==> src/rtl/debounce_bank_if.sv <==
// debounce_bank_if: raw inputs and debounced level/edge outputs of a debounce bank
interface debounce_bank_if #(parameter int CH = 5);
  logic [CH-1:0] x;
  logic [CH-1:0] level;
  logic [CH-1:0] pos;
  logic [CH-1:0] neg;
  logic [CH-1:0] stable;
  logic any_pos;
  logic any_neg;
  modport master (output x, input level, pos, neg, stable, any_pos, any_neg);
  modport slave (input x, output level, pos, neg, stable, any_pos, any_neg);
endinterface

==> src/rtl/debounce_bank.sv <==
// debounce_bank: per-channel synchroniser plus bounce-cancelling qualifier with edge pulses
module debounce_bank #(
  parameter int CH = 5,
  parameter int DELAY = 1000000,
  parameter int SYNC_STAGES = 2,
  parameter bit INIT = 1'b0
) (
  input logic clk,
  input logic rst,
  debounce_bank_if.slave bus
);
  localparam int CW = $clog2(DELAY + 1);
  localparam logic [CW-1:0] LAST = CW'(DELAY);
  typedef enum logic {STABLE, WAIT} state_t;
  for (genvar i = 0; i < CH; i++) begin : g_ch
    logic [SYNC_STAGES-1:0] sync_q, sync_d;
    state_t state_q, state_d;
    logic [CW-1:0] cnt_q, cnt_d;
    logic level_q, level_d, pos_q, pos_d, neg_q, neg_d, s;
    assign s = sync_q[SYNC_STAGES-1];
    always_comb begin
      sync_d = {sync_q[SYNC_STAGES-2:0], bus.x[i]};
      state_d = state_q;
      cnt_d = '0;
      level_d = level_q;
      pos_d = 1'b0;
      neg_d = 1'b0;
      if (state_q == STABLE) begin
        state_d = (s != level_q) ? WAIT : STABLE;
        cnt_d = (s != level_q) ? CW'(1) : '0;
      end else if (s == level_q) begin
        state_d = STABLE;
      end else if (cnt_q == LAST) begin
        // accepted change: pulse aligns with the first cycle of the new level
        state_d = STABLE;
        level_d = ~level_q;
        pos_d = ~level_q;
        neg_d = level_q;
      end else begin
        cnt_d = cnt_q + CW'(1);
      end
    end
    always_ff @(posedge clk) begin
      if (rst) begin
        sync_q <= {SYNC_STAGES{INIT}};
        state_q <= STABLE;
        cnt_q <= '0;
        level_q <= INIT;
        pos_q <= 1'b0;
        neg_q <= 1'b0;
      end else begin
        sync_q <= sync_d;
        state_q <= state_d;
        cnt_q <= cnt_d;
        level_q <= level_d;
        pos_q <= pos_d;
        neg_q <= neg_d;
      end
    end
    assign bus.level[i] = level_q;
    assign bus.pos[i] = pos_q;
    assign bus.neg[i] = neg_q;
    assign bus.stable[i] = (state_q == STABLE);
  end
  assign bus.any_pos = |bus.pos;
  assign bus.any_neg = |bus.neg;
endmodule

==> src/flat_wrapper.sv <==
// flat-port wrapper written by rule: the top's interface ports become plain ports
module debounce_bank_flat 
#(
  parameter int CH = 5,
  parameter int DELAY = 1000000,
  parameter int SYNC_STAGES = 2,
  parameter bit INIT = 1'b0
)
  (clk, rst, bus_x, bus_level, bus_pos, bus_neg, bus_stable, bus_any_pos, bus_any_neg);
  debounce_bank_if #(.CH(CH)) bus_i ();
  input logic clk;
  input logic rst;
  input wire logic [$bits(bus_i.x)-1:0] bus_x;
  output wire logic [$bits(bus_i.level)-1:0] bus_level;
  output wire logic [$bits(bus_i.pos)-1:0] bus_pos;
  output wire logic [$bits(bus_i.neg)-1:0] bus_neg;
  output wire logic [$bits(bus_i.stable)-1:0] bus_stable;
  output wire logic [$bits(bus_i.any_pos)-1:0] bus_any_pos;
  output wire logic [$bits(bus_i.any_neg)-1:0] bus_any_neg;
  assign bus_i.x = bus_x;
  assign bus_level = bus_i.level;
  assign bus_pos = bus_i.pos;
  assign bus_neg = bus_i.neg;
  assign bus_stable = bus_i.stable;
  assign bus_any_pos = bus_i.any_pos;
  assign bus_any_neg = bus_i.any_neg;
  debounce_bank #(.CH(CH), .DELAY(DELAY), .SYNC_STAGES(SYNC_STAGES), .INIT(INIT)) u_core (.clk(clk), .rst(rst), .bus(bus_i));
endmodule
==> config.mk <==
export PLATFORM = asap7
export DESIGN_NAME = debounce_bank_flat
export DESIGN_NICKNAME = d
export VERILOG_FILES = /design/src/rtl/debounce_bank_if.sv /design/src/rtl/debounce_bank.sv /design/src/flat_wrapper.sv
export SDC_FILE = /design/constraint.sdc
export NUM_CORES = 1
export LEC_CHECK = 0
export ABC_CLOCK_PERIOD_IN_PS = 568
export BUFFER_PORTS_ARGS = -buffer_cell BUFx2_ASAP7_75t_R
export CORE_MARGIN = 0.75
export CORE_UTILIZATION = 65
export CORNER = BC
export DETAILED_ROUTE_END_ITERATION = 16
export GPL_TIMING_DRIVEN = 0
export PLACE_DENSITY = 0.88
export REMOVE_ABC_BUFFERS = 1
export SYNTH_ARGS = -nofsm -noshare
export SYNTH_HDL_FRONTEND = slang
export SYNTH_SLANG_ARGS = --single-unit
==> constraint.sdc <==
# times in ps, capacitances in fF
create_clock -name clk -period 568 [get_ports clk]
set_input_delay 0 -clock clk [delete_from_list [all_inputs] [get_ports clk]]
set_output_delay 0 -clock clk [all_outputs]
set_load 1 [all_outputs]
# Word level (Yosys, flattened, before mapping)

Index checks and enable logic that the tools add are counted.

Register bits after elaboration: 130
Latch bits: 0
Bits in writable memories: 0
Bits in read-only memories: 0
Bits of input ports: 7
Output and inout port bits: 22
Word-level logic and storage cells: 122
Memories: 0

Add/sub/neg operators: 5
Multiply operators: 0
Divide/modulo/power cells: 0
Magnitude comparators: 0
Eq/ne operators: 15
Shift-type cells: 0
Mux-type cells: 40
Bitwise gates (word level): 20
Reduce and logical (&&, ||, !) cells: 12

Operator list:

| cell                  | count |
|---|---|
| $mux 20               | 15 |
| $add 20x1->20 const B | 5 |
| $eq 20x20->1 const B  | 5 |
| $mux 1                | 25 |
| $not 1->1             | 20 |
| $reduce_or 4->1       | 5 |
| $reduce_and 3->1      | 5 |
| $reduce_or 5->1       | 2 |
| $eq 1x1->1            | 5 |
| $ne 1x1->1            | 5 |

# Depth between registers and ports, before layout

Gate-level depths: netlist of run 1.

Word-level depth: 4
Mapped depth: 7
Depth with buffers taken out: 5

# Worst setup path after synthesis of run 1

Ideal clock, no wire load.

Kind: register -> register
Start point: register u_core.g_ch[4].cnt_q[0]
End point: register u_core.g_ch[4].cnt_q[13]
Library setup time: 15.2 ps
Data arrival time: 214.9 ps
Required time: 552.8 ps
Slack: 337.9 ps
Cell stages (with the launch flop): 7
Buffers on the path: 1
Period minus slack after synthesis: 230.1 ps
Cell sequence: DFFHQNx1 OR5x1 OR5x1 BUFx6f OR5x1 NAND2x1 AND3x2

Longest elaborated chain between the ends: 4
Elaborated cells on any way between the ends: 5
Classes of those cells: add/sub (1); eq/ne (1); mux (3)

Ends and longest elaborated chain:

| what                                                 | line                                     | text |
|---|---|---|
| start: declaration                                   | debounce_bank.sv:18                      | `logic [CW-1:0] cnt_q, cnt_d;` |
| start signal: assignment                             | debounce_bank.sv:54                      | `cnt_q <= cnt_d;` |
| $add 20x1->20 / $eq 20x20->1 (equally long branches) | debounce_bank.sv:40, debounce_bank.sv:33 |  |
| $mux 20 (*)                                          | debounce_bank.sv:33                      | `end else if (cnt_q == LAST) begin` |
| $mux 20 (*)                                          | debounce_bank.sv:31                      | `end else if (s == level_q) begin` |
| $mux 20 (*)                                          | debounce_bank.sv:28                      | `if (state_q == STABLE) begin` |

Mark *: on every way between the ends. The rest lies on a longest branch, timed or not.
A chain may end at the register's enable or synchronous reset.

# Final worst setup path of run 1

Start point: register u_core.g_ch[1].cnt_q[12]
End point: register u_core.g_ch[1].cnt_q[15]

Longest elaborated chain between the ends: 4
Elaborated cells on any way between the ends: 5
Classes of those cells: add/sub (1); eq/ne (1); mux (3)

Ends and longest elaborated chain:

| what                                                 | line |
|---|---|
| start: declaration                                   | debounce_bank.sv:18 |
| start signal: assignment                             | debounce_bank.sv:54 |
| $add 20x1->20 / $eq 20x20->1 (equally long branches) | debounce_bank.sv:40, debounce_bank.sv:33 |
| $mux 20 (*)                                          | debounce_bank.sv:33 |
| $mux 20 (*)                                          | debounce_bank.sv:31 |
| $mux 20 (*)                                          | debounce_bank.sv:28 |

Marks and branches as above.

==> run summary, run 1 <==
Hold repair after CTS inserted 29 buffers. The number of antenna diodes in the final layout is 0. For this run, asynchronously set or reset flops after synthesis account for 0. The number of max-slew violations in the final report is 0. On the final layout, the worst hold slack is 4.21 ps. In this run the vertical extent of the chip is 12.7 µm. The largest net degree at the start of global routing came out at 22. The quantity of gates resized following cts is 0.

The number of H-tree levels came out at 4. The width of the die is 12.7 µm. The instance count after placement with tap cells included is 666.

The count of pins on the block boundary came out at 29. The half-perimeter wire length after detailed placement came out at 835 µm. The number of setup violations in the final report came out at 0. The cell row count came out at 41.

The count of unique library cells instantiated by Yosys is 30. The clock root buffer master is BUFx4. No sink is reached through more buffers than the 2 on the longest clock path. The worst-skew pair later-pin latency came out at 62 ps. The clock net sink count is 130. The area of the die is 160 µm².

After global routing the overflow that remains totals 0. After filler insertion, the fill cell instance count of the layout stands at 543. The clock slew seen by the registers of the worst setup and hold paths is 11 ps. The routed wire length per instance came out at 1.76 µm. The layout cell share with drive strength beyond 1 is 0.284. The detailed router finished its first iteration with 100 violations. The start-to-end type of the worst setup path is register to register.

Summing all non-filler instances in the final layout gives an area of 90.9 µm². Routability-driven placement finished with a final weighted congestion of 0.539. By area, the combinational part of the netlist is dominated by simple AND/OR/NAND/NOR gates.

The number of violations of the max-capacitance limit is 0. Of the total synthesized cell area, the portion taken by XOR and XNOR cells is 0.0555. The number of cell instances on the worst register-to-register path came out at 5. For this run, the number of Yosys warnings is 1. The number of buffers inserted by port buffering came out at 28. The category of the worst setup path launch point is a register. The share of synthesized area in the top cell type comes to 0.469. The area of the mapped netlist came out at 80.9 µm². For the pin with the worst max-slew slack, the measured transition is 105 ps.

Measured against its own limit, the worst slew margin works out to 0.672. The instance count of the mapped netlist came out at 587. The starting utilization of the core area is 0.657. The run finished with clean final reports.

The count of nets after finishing is 639. The register area share after synthesis came out at 0.469. The final cell count without fillers came out at 727. The global-route wire length before repair is 2170 µm. For this design the ratio of total power to cell area is 8500 nW/µm².

The count of nets left with antenna violations once routing finished came out at 0. The post-synthesis share of cell area spent on full adders, half adders and majority gates came out at 0. The worst-case IR drop observed on VDD is 6.42 mV.

TritonCTS built the clock tree. DFFHQNx1 takes more of the synthesized area than any other cell. The first-pass iteration count of the detailed router is 4.

Derived from the worst setup path, the maximum achievable clock frequency is 3850 MHz. The commonest cells after synthesis are DFFHQNx1 (130), AND3x1 (81), NAND2x1 (58). The largest fanout on the critical path is 20. The pre-CTS setup slack is 308 ps. The minimum clock period came out at 259 ps. The final hold violation count came out at 0. The post-place instance area is 83.0 µm².

The fraction of the cycle the final worst path needs came out at 0.457. The most frequently used flop master after synthesis is DFFHQNx1. The critical path required time is 629 ps. The least setup slack across all paths after layout came out at 309 ps. The post-route clock skew came out at 3.99 ps. The global-route usage over all layers is 0.102. The remaining design rule violation count is 0. Buffers inserted during clock tree synthesis total 17. At the worst endpoint, the arrival time is 320 ps. The worst setup path is captured at a register. The number of buffers inserted by post-CTS setup repair came out at 0.

The number of global-route vias before repair is 5035. The placeable core area is 123 µm². The area fraction in compound gates after synthesis was 0.0539. The sum of negative setup slack came out at 0 ps. The static leakage power came out at 56.5 nW.

The layout overhead on the synthesized area is 12.4%. Setup repair after global routing left no endpoint under its margin. By area the synthesized netlist is led by DFFHQNx1 (47%), AND3x1 (8.8%), NAND2x1 (6.3%).

The worst hold path passes through 5 cells. In this run the worst hold path is classified as primary input to register. The sum of routed wire length over all layers is 1280 µm. For this block, the via count after detailed routing is 5228. The simple-gate portion of the synthesized area is 0.371.

The cell with the most instances after synthesis is DFFHQNx1. The post-synthesis register bit count came out at 130. The via density per instance came out at 7.19.

The mean area per synthesized cell came out at 0.138 µm².
-- state kept, by name, indices dropped and copies added (netlist names) --
name                 count
u_core.g_ch.cnt_q      100
u_core.g_ch.sync_q      10
u_core.g_ch.level_q      5
u_core.g_ch.neg_q        5
u_core.g_ch.pos_q        5
u_core.g_ch.state_q      5
-- cells in the final DEF (no fill, tap or decap), types with 16 or more instances in the layout --
cell type / synthesis / final
INVx1: 40 / 40
XOR2x2: 17 / 17
DFFHQNx1: 130 / 130
OR3x1: 37 / 37
NOR2x1: 17 / 17
OR2x2: 18 / 18
AND3x1: 81 / 81
AND5x1: 16 / 16
BUFx2: 30 / 59
NAND2x1: 58 / 58
AND2x2: 31 / 31
OR4x1: 21 / 21
BUFx10: 0 / 16
OAI21x1: 20 / 20
-- metal layers --
layer / global-route usage / wire [µm] / up-vias
M1: - / - / 2127
M2: 0.216 / 488 / 2821
M3: 0.212 / 666 / 243
M4: 0.0373 / 97 / 37
M5: 0.0322 / 25 / 0
M6: 0 / 0 / 0
M7: 0 / 0 / -
-- report_power, final --
| group | leakage, nW | switching, mW | internal [mW] | total [mW] |
|---|---|---|---|---|
| registers | 21.4 | 0.00200 | 0.348 | 0.350 |
| clock network | 5.38 | 0.140 | 0.269 | 0.410 |
| logic | 29.7 | 0.00548 | 0.00742 | 0.0129 |
| total | 56.5 | 0.148 | 0.625 | 0.773 |
-- critical path, cell delays in order, from the launching register on --
cell and delay [ps]:
DFFHQNx1 53, AND4x1 27, AND5x1 31, AND5x1 42, NOR2x1 47, OA211x2 52
-- cell type report --
cell class	instances	area, µm²	share of cell area
well taps	82	2.39	0.0263
clock inverters	4	0.321	0.00353
repair buffers	57	4.16	0.0457
flip-flops and latches	130	37.9	0.417
clock buffers	28	5.47	0.0602
multi-input cells	386	38.9	0.428
inverters	40	1.75	0.0192
-- kinds of logic (layout without fill, tap and decap cells) --
family | count (synthesis) | count (layout)
compound gates | 38 | 38
simple gates | 320 | 320
buf+inv | 71 | 129
xor+xnor | 28 | 28
flops | 130 | 130
-- per-stage QoR --
stage,power [mW],utilization
6_report,0.773,0.738
4_1_cts,0.775,0.738
3_3_place_gp,0.368,0.674
5_1_grt,0.788,0.738
2_1_floorplan,0.366,-
3_5_place_dp,0.369,0.674
-- path summary, 6_finish.rpt --
kind,start,end,slack (ps)
worst min-delay path,rst,u_core.g_ch[1].sync_q[1],4
worst min register to register,u_core.g_ch[1].sync_q[0],u_core.g_ch[1].sync_q[1],31
worst max register to register,u_core.g_ch[1].cnt_q[12],u_core.g_ch[1].cnt_q[15],309
worst max-delay path,u_core.g_ch[1].cnt_q[12],u_core.g_ch[1].cnt_q[15],309
(Power assumes the default switching activity.)
==> run 2, diff against run 1 <==
- ABC_CLOCK_PERIOD_IN_PS: 568 -> 265
- CORE_UTILIZATION: 65 -> 61
- PLACE_DENSITY: 0.88 -> 0.83
- clock period: 568 -> 265 ps (I/O delays scaled with it)
==> run 2 against run 1 <==
  * Setup slack worse by 300 ps
  * Count of clock-buffer cells in the layout is 2 lower
  * Sequential cell count stayed put
  * Clock skew hardly changed
  * Sequential share of layout area is 0.29 points higher
  * Highest routed layer unchanged
  * Sequential power is 110% higher
  * Final area is 0.69% lower
  * Largest power group unchanged
  * Register-to-register slack worse by 300 ps
==> run summary, run 2 (synthesis results as in run 1) <==
Of the available clock period, the critical path in the final layout requires 0.959. Leaving out fill and tap cells, the most frequent cell in the layout is DFFHQNx1. The largest net degree at the start of global routing came out at 22. The number of global-route vias before repair came to 4787. Buffers placed on the I/O ports in this run total 28. The static leakage power is 55.9 nW. The placer congestion estimate is 0.540. The number of fill cells in the layout came out at 594. The run finished with clean final reports. After routing the design area is 90.3 µm². The global-route usage over all layers is 0.0918. The starting utilization of the core area came out at 0.620. The final hold violation count is 0. The remaining design rule violation count is 0. The number of diodes is 0. The count of pins on the block boundary is 29.

The overall power consumption is 1.58 mW. The sum of routed wire segments on M2 is 481 µm. The start-to-end type of the worst setup path is register to register. After the first detailed-routing iteration, the DRC count stood at 122.

The overflow left after global routing is 0. Summing all placed instances gives a cell area of 83.0 µm². In this run the tightest slew margin relative to its limit is 0.676. The cell row count is 42. The floorplan step defined a core boundary enclosing 130 µm². For this block, the routed nets add up to 1200 µm of wire. The M4 layer wire length in the routed design came out at 89 µm. The critical path required time came out at 323 ps. The routed wire length per instance is 1.65 µm. The finished layout holds 725 standard cells, fillers aside. The largest registers in the layout are u_core.g_ch.cnt_q x100, u_core.g_ch.sync_q x10. The instance count after placement with tap cells included is 668. The worst setup path is launched from a register.

The worst hold path belongs to the class primary input to register. The first global-routing pass estimated 2000 µm of wire. The worst-skew pair later-pin latency is 62 ps. In the final timing run, aggregate negative setup slack is 0 ps. The clock net sink count came out at 130.

The combined flip-flop and latch cell area came out at 37.9 µm². The number of setup violations in the final report is 0. Along the worst path, the maximum fanout reaches 20. Clock-pin slew was measured on the worst setup and hold paths at 11 ps. The actual transition at the worst max-transition pin came out at 104 ps. The clock root buffer master is BUFx4.

Summing all multi-input logic gate instances after layout gives 38.9 µm². The layout cell share with drive strength beyond 1 came out at 0.279. The signal arrival time at the worst endpoint came out at 312 ps. The number of H-tree levels is 4. The CTS buffer count came out at 17. The number of flip-flops under the largest register name is 100.

The number of max-slew violations in the final report was 0. TritonCTS built the clock tree. The most flop-heavy register is u_core.g_ch.cnt_q. STA classifies the critical path endpoint as a register. The width of the die came out at 13.0 µm. After the last flow step, the layout net total stands at 639.

Buffers inserted to repair hold after CTS numbered 29. The area of the die came out at 169 µm². The number of buffers inserted by post-CTS setup repair is 0. The half-perimeter wire length after detailed placement is 823 µm. The maximum frequency from static timing analysis came out at 3930 MHz.

The smallest clock period supported by the final layout is computed as 254 ps. The count of nets left with antenna violations once routing finished came out at 0. The die boundary height is 13.0 µm. For this design the ratio of total power to cell area is 17500 nW/µm².

The amount of wire on M3 after detailed routing came out at 601 µm. The clock tree buffer depth is 2. The top cell types in the final layout, fill and taps aside, are DFFHQNx1 (130), AND3x1 (81), NAND2x1 (58), BUFx2 (58), INVx1 (40).

The number of vias after detailed routing is 5149. The layout overhead on the synthesized area came out at 11.6%. After detailed routing, the number of vias per cell comes to 7.10. Across the VDD grid, the largest voltage drop is 7.12 mV. The number of violations of the max-capacitance limit came out at 0. Setup repair after global routing left no endpoint under its margin. The quantity of gates resized following cts came out at 0.

On the final layout, the worst clock skew is 3.95 ps. The pre-antenna-repair detailed-routing pass consisted of 4 iterations.
[run 2: changes by cell type in the layout (fill, tap and decap cells not counted), sizes merged]
cell / before / now
BUF: 85 / 83
INV: 44 / 42
[run 2: final cells by class]
class	count	share of cell area
Clock buffer	26	0.0549
Timing Repair Buffer	57	0.0460
Inverter	40	0.0194
Sequential cell	130	0.420
Clock inverter	2	0.00162
Multi-Input combinational cell	386	0.431
Tap cell	84	0.0271
[run 2: path summary, 6_finish.rpt]
check | startpoint | endpoint | slack (ps) | depth (start not counted)
min reg2reg | u_core.g_ch[0].sync_q[0] | u_core.g_ch[0].sync_q[1] | 33 | 1
max | u_core.g_ch[1].cnt_q[12] | u_core.g_ch[1].cnt_q[15] | 11 | 5
min | rst | u_core.g_ch[3].sync_q[1] | 4 | 5
max reg2reg | u_core.g_ch[1].cnt_q[12] | u_core.g_ch[1].cnt_q[15] | 11 | 5
[run 2: worst max-delay path: stages, from the launching register on]
cell and delay [ps]:
DFFHQNx1 52, AND4x1 27, AND5x1 30, AND5x1 41
NOR2x1 48, OA211x2 50
[run 2: per-layer routing]
| metal | vias to the layer above | global-route usage | part of all wire |
|---|---|---|---|
| M7 | - | 0 | 0 |
| M6 | 0 | 0 | 0 |
| M5 | 0 | 0.0304 | 0.019 |
| M4 | 34 | 0.0349 | 0.074 |
| M3 | 222 | 0.187 | 0.50 |
| M2 | 2770 | 0.196 | 0.40 |
| M1 | 2123 | - | - |
[run 2: where the power goes]
group          switching, mW  internal [mW]
clock                  0.281          0.518
sequential           0.00426          0.746
combinational         0.0115         0.0159
[run 2: through the flow]
stage | utilization | worst slack [ps] | hold WS (ps)
CTS | 0.692 | 10.4 | 2.68
detailed placement | 0.637 | 5.31 | 14.9
floorplan | - | 22.9 | -4.79
global route | 0.692 | 2.98 | 5.21
finish | 0.692 | 10.8 | 4.39
global placement | 0.637 | 6.79 | 15.0
==> run 3, diff against run 2 <==
- CORE_MARGIN: 0.75 -> 1
==> run 3 against run 2 <==
  * Critical path depth unchanged
  * Count of clock-buffer cells in the layout decreased by 2
  * Worst hold slack improved by 2.6 ps
  * Clock power increased by 13%
  * Combinational power about the same
  * Setup slack got worse by 4.0 ps
  * Via count decreased by 0.91%
  * Largest cell class unchanged
==> run summary, run 3 (synthesis results as in run 1) <==
The half-perimeter wire length after detailed placement is 815 µm. The post-route clock skew came out at 3.50 ps. The instance count after placement with tap cells included is 668. At the end of the flow, the number of nets in the layout was 639.

After global routing, the most crowded layer is M2. In the final layout, the registers with the most flip-flops are u_core.g_ch.cnt_q x100, u_core.g_ch.sync_q x10. The actual transition at the worst max-transition pin came out at 102 ps. The worst setup path is launched from a register.

The first global-routing pass estimated 2040 µm of wire. The die covers 183 µm². The maximum frequency from static timing analysis is 3870 MHz. The number of flip-flops under the largest register name is 100. Setup repair after global routing left no endpoint under its margin. The clock slew seen by the registers of the worst setup and hold paths came out at 12 ps. For this run, global-route usage on M2 was measured as 0.190. The number of max-slew violations in the final report is 0. The core region is 130 µm².

The minimum clock period came out at 258 ps. After the flow finishes, the layout carries non-filler instances totaling 729. The global-route M4 utilization is 0.0280.

The number of global-route vias before repair came to 4849. The global-route usage over all layers is 0.0845. The fraction of the cycle the final worst path needs came out at 0.974.

Among cell families on the critical path, the largest total delay comes from simple AND/OR/NAND/NOR gates. The largest fanout on the critical path is 20. The quantity of gates resized following cts came out at 0.

The final hold violation count is 0. The worst-skew pair later-pin latency is 61 ps. In the global route stage, M3 resource usage came out at 0.165. The static leakage power came out at 56.8 nW.

The layout overhead on the synthesized area is 12.7%. In this run the core area contains 42 standard-cell rows. The CTS buffer count came out at 17.

The number of cell instances on the worst register-to-register path came out at 5. The buffering stage count on the worst path with inverters included came out at 0. The delay contributed by the slowest stage of the critical path is 53 ps. The headroom to the max-slew limit came out at 0.681. The register-to-register setup slack came out at 7 ps.

The clock tree buffer depth came out at 2. The width of the die came out at 13.5 µm. The start point of the worst min-delay path is rst. The most flop-heavy register is u_core.g_ch.cnt_q. The sum of routed wire length over all layers is 1190 µm. The number of buffers inserted by post-CTS setup repair is 0. The number of buffers inserted by port buffering is 28. The via density per instance came out at 7.00. The die boundary height came out at 13.5 µm.

The critical path required time came out at 324 ps. The starting utilization of the core area came out at 0.623. The post-detailed-route count of antenna-violating nets came out at 0.

By startpoint and endpoint, the worst setup path is classified as register to register. The startpoint identified for the worst register-to-register timing path is u_core.g_ch[1].cnt_q[12]. Counting stages on the worst path, the most repeated cell is AND5x1.

The first-pass iteration count of the detailed router is 4. The remaining design rule violation count came out at 0. The library cell used most frequently in the layout, excluding fill and tap cells, is DFFHQNx1. The routed wire length per instance is 1.63 µm. The number of diodes is 0. At the end of routability-driven placement, the weighted congestion stood at 0.534. The worst reg2reg path endpoint is u_core.g_ch[1].cnt_q[15]. Hold repair after CTS inserted 29 buffers.

Entering global routing, the biggest net connects 22 pins. The clock net sink count came out at 130. The critical path goes through AND4x1 > AND5x1 > AND5x1 > NOR2x1 > OA211x2.

The layout cell share with drive strength beyond 1 is 0.284. The worst min-delay path class is primary input to register. The maximum VDD drop is 6.56 mV. TritonCTS built the clock tree. The number of H-tree levels came out at 4.

The number of violations of the max-capacitance limit came out at 0. The worst hold path terminates at u_core.g_ch[1].sync_q[1]. In the layout the commonest cells are DFFHQNx1 (130), AND3x1 (81), NAND2x1 (58), BUFx2 (58), INVx1 (40). The final route contains 5102 vias.

Setup total negative slack on the finished layout was measured at 0 ps. During I/O placement, the number of pins put on the boundary was 29. Among all stages on the critical path, the largest delay is contributed by DFFHQNx1. The power per cell area came out at 18400 nW/µm². The flow ran to the end, and the final reports show no timing, DRC or antenna violations. The total overflow left after global routing is 0. The cell sitting at the root of the clock tree is a BUFx4. STA puts the critical path data arrival time at 318 ps. The number of setup violations in the final report is 0. The first element of the critical path is u_core.g_ch[1].cnt_q[12]. Along the worst hold path, the cell count comes to 5. The category of the worst setup path capture point is a register. For this block, the initial DRC count from the detailed router was 140.
run 3: worst register-to-register path: cells and delay by family (launching register included):
kind | cells | stage delay (ps)
compound gates | 1 | 58
flops | 1 | 53
simple gates | 4 | 147
run 3: worst max-delay path by stage:
stage | cells after the start | end
after floorplan | 5 | u_core.g_ch[4].cnt_q[14]
after global placement | 5 | u_core.g_ch[1].cnt_q[15]
after detailed placement | 5 | u_core.g_ch[1].cnt_q[15]
after CTS | 5 | u_core.g_ch[1].cnt_q[15]
after global routing | 5 | u_core.g_ch[1].cnt_q[15]
final | 5 | u_core.g_ch[1].cnt_q[15]
run 3: cell type report:
class	count	area, µm²
multi-input cells	386	38.9
fillers	615	38.7
flip-flops and latches	130	37.9
clock buffers	24	5.34
repair buffers	57	4.16
well taps	84	2.45
inverters	40	1.75
clock inverters	8	0.671
run 3: stage by stage:
step | setup WS, ps | power [mW] | hold slack, ps | util | cell area [µm²]
floorplan | 22.9 | 0.784 | -4.79 | - | 78.6
global placement | 7.09 | 0.790 | 15.1 | 0.640 | 83.0
detailed placement | 5.15 | 0.790 | 15.2 | 0.640 | 83.0
CTS | 11.8 | 1.69 | 4.30 | 0.702 | 91.2
global route | 0.320 | 1.72 | 5.66 | 0.702 | 91.2
finish | 6.77 | 1.68 | 6.99 | 0.702 | 91.2
run 3: per-layer routing:
metal,vias to the layer above,routed length (µm),share of wire
M7,-,0,0
M6,0,0,0
M5,0,29,0.024
M4,30,87,0.073
M3,202,588,0.50
M2,2743,480,0.40
M1,2127,-,-
run 3: power by group:
part	switching [mW]	total (mW)	leakage, nW	internal, mW
Combinational	0.0114	0.0273	29.7	0.0159
Sequential	0.00425	0.750	21.4	0.745
Clock	0.318	0.905	5.65	0.587
Total	0.333	1.68	56.8	1.35
